==> src/rtl/i2c_sht40_target.sv <==
// i2c_sht40_target: oversampled I2C target that emulates an SHT40 (6-byte T/RH frames).
// Optional macro I2C_TARGET_CRC_EN: frame bytes 2 and 5 carry CRC-8, otherwise 8'hFF.
module i2c_sht40_target #(
  parameter logic [6:0] TARGET_ADDR = 7'h44,
  parameter int         SYNC_STAGES = 2,
  parameter int         READ_BYTES  = 6
) (
  input  logic        clk,
  input  logic        rst_n,
  input  logic        Scl_In,
  input  logic        Sda_In,
  output logic        Sda_Pull_Low,
  input  logic [15:0] Temp_Data,
  input  logic [15:0] Hum_Data,
  output logic [7:0]  Cmd_Byte,
  output logic        Cmd_Valid,
  output logic        Busy
);

  // state      | meaning
  // IDLE       | bus ignored until START
  // ADDR       | shifting in 7-bit address + R/W
  // ADDR_ACK   | pulling SDA low for the address ACK
  // CMD        | shifting in a command byte
  // CMD_ACK    | pulling SDA low for the command ACK
  // TX         | driving frame bits on SCL falls
  // TX_ACK     | released, sampling master ACK/NACK
  // WAIT_STOP  | released, waiting for STOP or START
  typedef enum logic [2:0] {
    S_IDLE, S_ADDR, S_ADDR_ACK, S_CMD, S_CMD_ACK, S_TX, S_TX_ACK, S_WAIT_STOP
  } state_t;

  localparam int IDX_W = $clog2(READ_BYTES + 1);
  localparam logic [IDX_W-1:0] LAST_IDX = IDX_W'(READ_BYTES);

  logic [SYNC_STAGES-1:0] r_scl_sync, r_sda_sync;
  logic                   r_scl_d, r_sda_d;
  logic                   w_scl, w_sda, w_scl_rise, w_scl_fall, w_start, w_stop;

  state_t           r_state, w_state_nxt;
  logic [3:0]       r_bit_cnt, w_bit_cnt_nxt;
  logic [7:0]       r_shift, w_shift_nxt;
  logic [IDX_W-1:0] r_byte_idx, w_byte_idx_nxt;
  logic [47:0]      r_frame, w_frame_nxt;
  logic [7:0]       r_cmd_byte, w_cmd_byte_nxt;
  logic             r_cmd_valid, w_cmd_valid_nxt;
  logic             r_sda_pull, w_sda_pull_nxt;
  logic             r_busy, w_busy_nxt;
  logic [7:0]       w_tx_byte, w_crc_t, w_crc_h;
  logic             w_addr_hit;

  always_ff @(posedge clk or negedge rst_n) begin
    if (!rst_n) begin
      r_scl_sync <= '1;
      r_sda_sync <= '1;
      r_scl_d    <= 1'b1;
      r_sda_d    <= 1'b1;
    end else begin
      r_scl_sync <= {r_scl_sync[SYNC_STAGES-2:0], Scl_In};
      r_sda_sync <= {r_sda_sync[SYNC_STAGES-2:0], Sda_In};
      r_scl_d    <= w_scl;
      r_sda_d    <= w_sda;
    end
  end

  assign w_scl      = r_scl_sync[SYNC_STAGES-1];
  assign w_sda      = r_sda_sync[SYNC_STAGES-1];
  assign w_scl_rise = w_scl & ~r_scl_d;
  assign w_scl_fall = ~w_scl & r_scl_d;
  assign w_start    = r_sda_d & ~w_sda & w_scl & r_scl_d;
  assign w_stop     = ~r_sda_d & w_sda & w_scl & r_scl_d;
  assign w_addr_hit = (r_shift[7:1] == TARGET_ADDR);

`ifdef I2C_TARGET_CRC_EN
  function automatic logic [7:0] crc8(input logic [15:0] d);
    logic [7:0] c;
    c = 8'hFF;
    for (int i = 15; i >= 0; i--) begin
      c = (c[7] ^ d[i]) ? ((c << 1) ^ 8'h31) : (c << 1);
    end
    return c;
  endfunction
  assign w_crc_t = crc8(Temp_Data);
  assign w_crc_h = crc8(Hum_Data);
`else
  assign w_crc_t = 8'hFF;
  assign w_crc_h = 8'hFF;
`endif

  // Indices past the frame (saturated) read as all-ones, i.e. SDA released.
  always_comb begin
    w_tx_byte = 8'hFF;
    for (int i = 0; i < 6; i++) begin
      if (i < READ_BYTES && r_byte_idx == IDX_W'(i)) w_tx_byte = r_frame[47-8*i -: 8];
    end
  end

  always_ff @(posedge clk or negedge rst_n) begin
    if (!rst_n) begin
      r_state     <= S_IDLE;
      r_bit_cnt   <= '0;
      r_shift     <= '0;
      r_byte_idx  <= '0;
      r_frame     <= '0;
      r_cmd_byte  <= '0;
      r_cmd_valid <= 1'b0;
      r_sda_pull  <= 1'b0;
      r_busy      <= 1'b0;
    end else begin
      r_state     <= w_state_nxt;
      r_bit_cnt   <= w_bit_cnt_nxt;
      r_shift     <= w_shift_nxt;
      r_byte_idx  <= w_byte_idx_nxt;
      r_frame     <= w_frame_nxt;
      r_cmd_byte  <= w_cmd_byte_nxt;
      r_cmd_valid <= w_cmd_valid_nxt;
      r_sda_pull  <= w_sda_pull_nxt;
      r_busy      <= w_busy_nxt;
    end
  end

  always_comb begin
    w_state_nxt = r_state;
    if (w_start) w_state_nxt = S_ADDR;
    else if (w_stop) w_state_nxt = S_IDLE;
    else begin
      case (r_state)
        S_ADDR:     if (w_scl_fall && r_bit_cnt == 4'd8) w_state_nxt = w_addr_hit ? S_ADDR_ACK : S_IDLE;
        S_ADDR_ACK: if (w_scl_fall) w_state_nxt = r_shift[0] ? S_TX : S_CMD;
        S_CMD:      if (w_scl_fall && r_bit_cnt == 4'd8) w_state_nxt = S_CMD_ACK;
        S_CMD_ACK:  if (w_scl_fall) w_state_nxt = S_CMD;
        S_TX:       if (w_scl_fall && r_bit_cnt == 4'd8) w_state_nxt = S_TX_ACK;
        S_TX_ACK:   if (w_scl_rise) w_state_nxt = w_sda ? S_WAIT_STOP : S_TX;
        default: ;
      endcase
    end
  end

  always_comb begin
    w_bit_cnt_nxt   = r_bit_cnt;
    w_shift_nxt     = r_shift;
    w_byte_idx_nxt  = r_byte_idx;
    w_frame_nxt     = r_frame;
    w_cmd_byte_nxt  = r_cmd_byte;
    w_cmd_valid_nxt = 1'b0;
    w_sda_pull_nxt  = r_sda_pull;
    w_busy_nxt      = r_busy;
    if (w_start) begin
      w_sda_pull_nxt = 1'b0;
      w_bit_cnt_nxt  = '0;
    end else if (w_stop) begin
      w_sda_pull_nxt = 1'b0;
    end else begin
      case (r_state)
        S_ADDR, S_CMD: begin
          if (w_scl_rise && r_bit_cnt != 4'd8) begin
            w_shift_nxt   = {r_shift[6:0], w_sda};
            w_bit_cnt_nxt = r_bit_cnt + 4'd1;
          end else if (w_scl_fall && r_bit_cnt == 4'd8) begin
            w_bit_cnt_nxt = '0;
            if (r_state == S_CMD) begin
              w_cmd_byte_nxt  = r_shift;
              w_cmd_valid_nxt = 1'b1;
              w_sda_pull_nxt  = 1'b1;
            end else if (w_addr_hit) begin
              w_sda_pull_nxt = 1'b1;
              w_busy_nxt     = 1'b1;
            end
          end
        end
        S_ADDR_ACK: if (w_scl_fall) begin
          if (r_shift[0]) begin
            // Frame is captured here so all six bytes come from one coherent sample.
            w_frame_nxt    = {Temp_Data, w_crc_t, Hum_Data, w_crc_h};
            w_byte_idx_nxt = '0;
            w_sda_pull_nxt = (READ_BYTES > 0) ? ~Temp_Data[15] : 1'b0;
            w_bit_cnt_nxt  = 4'd1;
          end else begin
            w_sda_pull_nxt = 1'b0;
            w_bit_cnt_nxt  = '0;
          end
        end
        S_CMD_ACK: if (w_scl_fall) w_sda_pull_nxt = 1'b0;
        S_TX: if (w_scl_fall) begin
          if (r_bit_cnt == 4'd8) w_sda_pull_nxt = 1'b0;
          else begin
            w_sda_pull_nxt = ~w_tx_byte[~r_bit_cnt[2:0]];
            w_bit_cnt_nxt  = r_bit_cnt + 4'd1;
          end
        end
        S_TX_ACK: if (w_scl_rise) begin
          w_bit_cnt_nxt = '0;
          if (!w_sda && r_byte_idx != LAST_IDX) w_byte_idx_nxt = r_byte_idx + IDX_W'(1);
        end
        default: w_sda_pull_nxt = 1'b0;
      endcase
    end
    if (w_state_nxt == S_IDLE) w_busy_nxt = 1'b0;
  end

  assign Sda_Pull_Low = r_sda_pull;
  assign Cmd_Byte     = r_cmd_byte;
  assign Cmd_Valid    = r_cmd_valid;
  assign Busy         = r_busy;

endmodule

==> config.mk <==
export PLATFORM = asap7
export DESIGN_NAME = i2c_sht40_target
export DESIGN_NICKNAME = d
export VERILOG_FILES = /design/src/rtl/i2c_sht40_target.sv
export SDC_FILE = /design/constraint.sdc
export NUM_CORES = 1
export LEC_CHECK = 0
export ABC_AREA = 1
export BUFFER_PORTS_ARGS = -buffer_cell BUFx3_ASAP7_75t_R
export CAP_MARGIN = 20
export CORE_UTILIZATION = 25
export CORNER = WC
export CTS_BUF_LIST = BUFx2_ASAP7_75t_R BUFx4_ASAP7_75t_R BUFx8_ASAP7_75t_R
export DETAILED_ROUTE_END_ITERATION = 8
export HOLD_SLACK_MARGIN = 10.0
export PLACE_DENSITY = 0.42
export SLEW_MARGIN = 5
export SYNTH_ARGS = -nofsm -noshare
export SYNTH_HDL_FRONTEND = slang
export SYNTH_SLANG_ARGS = --single-unit
==> constraint.sdc <==
# times in ps, capacitances in fF
create_clock -name clk -period 750 [get_ports clk]
set_clock_uncertainty 5 [all_clocks]
set_input_delay 150 -clock clk [delete_from_list [all_inputs] [get_ports clk]]
set_output_delay 150 -clock clk [all_outputs]
set_load 1 [all_outputs]
==> metrics.txt, run 1 <==
Routed Antenna Nets 0; synth cell count leaders DFFASRHQNx1 (68), NOR2x1 (64), INVx1 (59), AO21x1 (58), NAND2x1 (28); clock latency on the worst-skew pair between 90 and 100 ps; routed length on M2 489 um; Crit. Startpoint r_state[1]; largest net degree at the start of global routing 37; placed cells around 610; ranking of synthesized cells by area DFFASRHQNx1 (47%), NOR2x1 (10%), AO21x1 (9.3%); FMAX between 1.5 and 2 GHz; clock buffer depth 2; max layer used M5; average wire per standard cell roughly 1.8 um; DP Wirelength 839 um; Max stage delay cell, worst path BUFx2; Max Cap Viol 0; final std cells w/o fill approximately 620; CTS tree done; Power Dens Cells between 2000 and 3000 mW/mm^2; Max VDD drop approximately 0.00071 V; final worst setup slack roughly 220 ps; CP delay by family, top buffers and inverters; first-pass GRT wire length ~1.8 mm; Synth Flop Type DFFASRHQNx1; CTS root buf BUFx4; Final period util between 70% and 80%; CP Buf/Inv Count 3; num ports 47; sequential area share after synthesis between 40% and 50%; Synth Cell Area about 54 um^2; number of synthesized register bits 68; vias per inst between 5 and 6; die area between 200 and 300 um^2; Detailed Route Iter0 Violations between 70 and 80; Worst Path Required about 830 ps; core area 214 um^2; Startpoint Class flop; Synthesis Warnings 1; Pre-Repair DR Iteration Count 4; clk sinks 68; Remaining DRCs 0; Via Count 3,644; die height 16.8 um; Rows 54; Area Overhead vs Synth 19.3%; Worst path most repeated cell NOR2x1; share of cells above drive strength 1 around 20%; final WL ~1.1 mm; FF-to-FF Start r_state[1]; ys async rst share 100%; # hold bufs at CTS 0; Crit. End Element flop; worst-margin pin slew ~250 ps; grt ovf 0; Final min period about 530 ps; Leak around 680 nW; vias in the first global route 3,436; most numerous cell in the Yosys netlist DFFASRHQNx1; pre-CTS WS 225 ps; Die X ~17 um; All-Layer GR Usage between 4 and 5%; # setup viols final 0; Max transition margin 21.9%; utilization after layout slightly above 30%; Gate Count Post-Synth about 400; post-CTS setup buffer count 0; hold_sp Scl_In; GPL Wtd Cong about 0.57; Final Hold Vio Count 0; synth unique cells 35; top cell type's share of synthesized area between 40% and 50%; RSZ-0062 raised after global routing no; area leader, netlist DFFASRHQNx1; cts repair resizes 0; Slew Viols, Final 0; critical path class flop to flop; worst path cell trace INVx1, NAND2x1, NOR2x1, INVx1, NOR2x1, BUFx2, NOR2x1, AO21x1; clock transition at the registers of the reported paths 32 ps; Port-buffer cells 46; CTS buffer count 9; Arr. time, crit path just over 600 ps; mean area per synthesized cell approximately 0.14 um^2; Initial Util 25.4%; M3 routed WL between 500 and 600 um; largest stage delay on the critical path 128 ps; status finished, final reports clean; setup TNS 0 ps; Antenna Diode Count 0; Hold Path Class input port to flop; DR WL M4 63 um; fin nets 546; H-tree depth 3; CP max FO 36
-- final cells by class --
class | count | area (um^2)
fill | 1072 | 149
sequential | 68 | 25.8
multi-input combinational | 250 | 24.3
timing repair buffer | 51 | 4.39
tap | 108 | 3.15
tie | 68 | 2.97
inverter | 62 | 2.80
clock buffer | 12 | 1.24
clock inverter | 4 | 0.292
-- logic make-up after synthesis --
group	synth area share (%)
DFF	47.3
AOI/OAI and AO/OA	19.9
xor gates and xnor gates	0.295
buffers and inverters	7.93
other	0.0803
and+or+nand+nor	24.4
-- per-stage QoR --
| stage | hold slack (ps) | instance area [um^2] | power, mW |
|---|---|---|---|
| floorplan | 62.2 | 57.4 | 0.106 |
| global placement | 62.4 | 63.4 | 0.117 |
| detailed placement | 63.2 | 63.4 | 0.117 |
| CTS | 43.7 | 64.9 | 0.171 |
| global route | 38.6 | 64.9 | 0.177 |
| finish | 48.9 | 64.9 | 0.169 |
-- per-layer routing --
layer	track usage, %	vias up
M7	0	-
M6	0	0
M5	2.16	0
M4	1.63	46
M3	8.97	131
M2	11.9	2030
M1	-	1437
-- power breakdown --
part           switching [mW]  internal [mW]
sequential            0.00807         0.0624
combinational          0.0261         0.0179
clock                  0.0302         0.0240
-- cell usage in the layout, fill, tap and decap left out, types with 2 or more instances in the layout --
cell,Yosys,layout
DFFASRHQNx1,68,68
TIEHIx1,1,68
NOR2x1,64,64
INVx1,59,59
AO21x1,58,58
BUFx3,6,46
NAND2x1,28,28
AND3x1,17,17
OA21x2,14,14
AOI21x1,12,12
OAI21x1,10,10
BUFx4,0,9
AND2x2,8,8
OR3x1,7,7
BUFx2,8,7
AND4x1,5,5
OAI22x1,5,5
INVx3,1,3
NAND3x1,3,3
NOR3x1,3,3
INVx4,1,2
NOR2x2,2,2
INVx2,1,2
AO21x2,2,2
OA211x2,2,2
AOI22x1,2,2
-- final timing paths --
check / endpoint / slack (ps) / depth (start not counted)
min in group asynchronous: r_frame[13] / 70 / 1
hold reg to reg: r_scl_sync[1] / 62 / 1
setup / recovery: r_frame[33] / 220 / 8
setup reg to reg: r_frame[33] / 220 / 8
max in group asynchronous: Cmd_Byte[3] / 510 / 2
hold / removal: r_scl_sync[0] / 49 / 1
-- flip-flops by register name, summed over array words and instances, names as in the netlist --
name and cells:
r_sda_sync 2, r_scl_d 1, r_sda_d 1, r_byte_idx 3, r_bit_cnt 4, Sda_Pull_Low 1
Cmd_Valid 1, r_frame 33, r_scl_sync 2, Cmd_Byte 8, Busy 1, r_shift 8
r_state 3
Power figures use the tool's default switching activity.
==> run 2, diff against run 1 <==
clock period = 512 ps   (was 750 ps; I/O delays follow)
==> metrics.txt, run 2 (same netlist as run 1, synthesis figures left out) <==
Arr. time, crit path between 500 and 600 ps; critical path class flop to flop; hold_sp Scl_In; Max transition margin around half; Max VDD drop around 0.0012 V; utilization after layout between 30% and 40%; RSZ-0062 raised after global routing no; Worst Path Required 570 ps; CP max FO 6; largest net degree at the start of global routing 39; Antenna Diode Count 0; clk sinks 68; DP Wirelength roughly 870 um; pre-CTS WS between 20 and 25 ps; CTS buffer count 9; vias per inst between 5 and 6; Pre-Repair DR Iteration Count 3; Remaining DRCs 0; largest stage delay on the critical path approximately 140 ps; Port-buffer cells 46; Crit. Startpoint r_bit_cnt[0]; clock buffer depth 2; Detailed Route Iter0 Violations 70; die height ~17 um; fin nets about 560; cts repair resizes 0; Area Overhead vs Synth 21.6%; CTS root buf BUFx4; final WL roughly 1.1 mm; Die X between 15 and 20 um; setup TNS 0 ps; share of cells above drive strength 1 22.3%; CP delay by family, top flip-flops; most frequent cells in the layout DFFASRHQNx1 (68), TIEHIx1 (68), NOR2x1 (64); Final min period 486 ps; Pwr Total 255 uW; worst path cell trace INVx1, NOR2x1, INVx1, OAI22x1, OR3x1, NAND2x1, AOI21x1, NAND2x1, AOI21x1, OAI21x1; Startpoint Class flop; FMAX around 2 GHz; status finished, final reports clean; Hold Path Class input port to flop; post-CTS setup buffer count 0; Max Cap Viol 0; Slew Viols, Final 0; # setup viols final 0; routed length on M2 499 um; max FFs per register 33; FF-to-FF Start r_bit_cnt[0]; Max stage delay cell, worst path DFFASRHQNx1; Rows 54; Final Hold Vio Count 0; Crit. End Element flop; final std cells w/o fill roughly 640; placed cells roughly 620; final instance area about 66 um^2; Initial Util between 20% and 30%; Final period util between 90 and 100%; CP Buf/Inv Count 2; Fin Hold WS around 25 ps; Via Count 3,701; first-pass GRT wire length roughly 1.8 mm; reg-to-reg slack, setup approximately 26 ps; Power Dens Cells between 3000 and 4000 mW/mm^2; M3 routed WL slightly above 500 um; Cell Area, Placed roughly 64 um^2; All-Layer GR Usage under 10%; grt ovf 0; average wire per standard cell 1.76 um; CTS tree done; final worst setup slack roughly 26 ps; H-tree depth 3; num ports 47; Routed Antenna Nets 0; clock latency on the worst-skew pair a little over 90 ps; GPL Wtd Cong 0.538; vias in the first global route between 3,000 and 4,000; DR WL M4 around 61 um; core area between 200 and 250 um^2; Biggest register r_frame; worst-margin pin slew between 150 and 200 ps; Leak approximately 710 nW; clock transition at the registers of the reported paths 33 ps; die area between 200 and 300 um^2
==> run 2: metal layers <==
layer | vias up | part of all wire [%] | track usage, %
M7 | - | 0 | 0
M6 | 0 | 0 | 0
M5 | 0 | 4.0 | 2.06
M4 | 42 | 5.4 | 1.77
M3 | 131 | 46 | 9.13
M2 | 2061 | 44 | 12.0
M1 | 1467 | - | -
==> run 2: timing repair <==
action,CTS,global route
hold buffers,2,1
endpoints found under the hold margin,2,2
setup endpoints to repair,0,0
==> run 2: cell type report <==
type                       instances  area [um^2]
timing repair buffer              66         5.60
fill                            1075          148
multi-input combinational        250         24.3
tie                               68         2.97
inverter                          62         2.80
clock inverter                     4        0.277
tap                              108         3.15
sequential                        68         25.8
clock buffer                      12         1.34
==> run 2: path summary, 6_finish.rpt <==
check / endpoint / cells after the start
min reg2reg: r_scl_sync[1] / 1
max reg2reg: Sda_Pull_Low / 10
min: r_scl_sync[0] / 2
min in group asynchronous: r_frame[13] / 2
max: Sda_Pull_Low / 10
max in group asynchronous: r_frame[43] / 3
==> run 2: report_power, final <==
part	internal (mW)	total, mW	switching [mW]
logic	0.0290	0.0690	0.0394
clock network	0.0387	0.0826	0.0440
registers	0.0915	0.103	0.0114
total	0.159	0.255	0.0947
==> run 3, diff against run 2 <==
REMOVE_ABC_BUFFERS = 1   (was default)
==> metrics.txt, run 3 (same netlist as run 1, synthesis figures left out) <==
fin nets approximately 560; Internal approximately 150 uW; status finished, final reports clean; num ports 47; Worst path most repeated cell INVx1; routed length on M2 ~480 um; Crit. Startpoint r_state[2]; Antenna Diode Count 0; CTS tree done; hold_sp Hum_Data[10]; CTS root buf BUFx4; core area around 210 um^2; Max stage delay cell, worst path DFFASRHQNx1; Remaining DRCs 0; largest stage delay on the critical path approximately 100 ps; clock transition at the registers of the reported paths 36 ps; Die X 16.8 um; Routed Antenna Nets 0; critical path class flop to flop; Final min period 487 ps; final WL roughly 1.1 mm; DR WL M4 ~60 um; Leak about 700 nW; RSZ-0062 raised after global routing no; Pwr Total 247 uW; Final Hold Vio Count 0; CP Buf/Inv Count 3; worst-margin pin slew about 220 ps; # fillers between 1,000 and 1,500; Via Count between 3,000 and 4,000; clock power share between 30% and 40%; sw frac a little under two fifths; grt ovf 0; Arr. time, crit path 545 ps; Initial Util approximately a quarter; Detailed Route Iter0 Violations 55; DP Wirelength 857 um; Crit. End Element flop; Slew Viols, Final 0; R2R depth 9; clock latency on the worst-skew pair roughly 93 ps; Comb pwr share between 20% and 30%; CP delay by family, top simple AND/OR/NAND/NOR gates; clock buffer depth 2; Max Cap Viol 0; share of cells above drive strength 1 approximately 22%; post-CTS setup buffer count 0; first-pass GRT wire length roughly 1.8 mm; Pre-Repair DR Iteration Count 4; Power Dens Cells between 3000 and 4000 mW/mm^2; die area about 280 um^2; max FFs per register 33; GPL Wtd Cong ~0.55; CP max FO 7; All-Layer GR Usage under 10%; FF-to-FF Start r_state[2]; Rows 54; Worst Path Required about 570 ps; P_sw between 90 and 100 uW; Max transition margin 30.5%; Hold Path Sink r_frame[18]; average wire per standard cell around 1.8 um; most frequent cells in the layout DFFASRHQNx1 (68), TIEHIx1 (68), NOR2x1 (64); Port-buffer cells 46; Max VDD drop approximately 0.00089 V; worst path cell trace INVx1, AND3x1, INVx1, NOR2x1, OA21x2, INVx2, AOI21x1, AND2x2, AO21x2; reg-to-reg slack, setup approximately 25 ps; Sequential Power Share 41.8%; Area Overhead vs Synth 20.8%; Final period util between 90% and 100%; M3 routed WL approximately 560 um; # setup viols final 0; FMAX about 2.1 GHz; largest net degree at the start of global routing between 40 and 50; placed cells a little over 600; Startpoint Class flop; Hold Path Stages 2; CTS buffer count 9; H-tree depth 3; Biggest register r_frame; final std cells w/o fill 633; Worst R2R End r_bit_cnt[3]; clk sinks 68; die height around 17 um; cts repair resizes 0; vias per inst around 5.7; vias in the first global route 3,638; # hold bufs at CTS 2; Hold Path Class input port to flop
run 3: cell types whose count changed in the layout (fill, tap and decap cells not counted):
cell	previous run	this run
INVx3	4	1
BUFx5	2	0
BUFx8	2	1
INVx2	2	4
BUFx3	48	47
BUFx6f	0	2
BUFx2	17	15
run 3: worst max-delay path by stage:
stage / endpoint / slack, ps / cells past startpoint
after floorplan: Busy / -300 / 10
after global placement: Sda_Pull_Low / 33 / 10
after detailed placement: Sda_Pull_Low / 32 / 10
after CTS: r_bit_cnt[3] / 32 / 9
after global routing: Sda_Pull_Low / 11 / 10
final: r_bit_cnt[3] / 25 / 9
run 3: power by group through the flow:
| stage | clock network, mW | logic [mW] | registers, mW |
|---|---|---|---|
| floorplan | 0 | 0.0491 | 0.104 |
| global placement | 0 | 0.0690 | 0.106 |
| detailed placement | 0 | 0.0688 | 0.106 |
| CTS | 0.0786 | 0.0692 | 0.103 |
| global route | 0.0825 | 0.0733 | 0.104 |
| finish | 0.0750 | 0.0686 | 0.103 |
run 3: through the flow:
stage / area (um^2) / TNS (ps) / hold slack, ps / worst slack (ps) / utilization (%)
after floorplan: 55.9 / -7456 / 54.6 / -300 / -
after global placement: 64.3 / 0 / 63.7 / 33.0 / 30.0
after detailed placement: 64.3 / 0 / 64.5 / 31.8 / 30.0
after CTS: 65.8 / 0 / 20.6 / 31.9 / 30.7
after global routing: 65.8 / 0 / 19.1 / 11.2 / 30.7
final: 65.8 / 0 / 27.5 / 25.2 / 30.7
run 3: final cells by class:
cell class,instances,area [um^2],share of cell area [%]
flip-flops and latches,68,25.8,39.2
clock buffers,11,1.17,1.77
inverters,62,2.80,4.26
repair buffers,63,5.42,8.24
tie cells,68,2.97,4.52
clock inverters,3,0.175,0.266
well taps,108,3.15,4.79
multi-input cells,250,24.3,37.0
run 3: routing by layer:
layer	vias up	part of all wire, %	track usage [%]
M1	1459	-	-
M2	2017	42	11.3
M3	116	49	10.2
M4	29	5.3	1.93
M5	0	2.8	1.61
M6	0	0	0
M7	-	0	0
run 3: worst reg2reg max path, stage delays in order (launching register included):
cell,delay [ps]
DFFASRHQNx1,102
INVx1,57
AND3x1,69
INVx1,23
NOR2x1,28
OA21x2,41
INVx2,11
AOI21x1,51
AND2x2,50
AO21x2,23
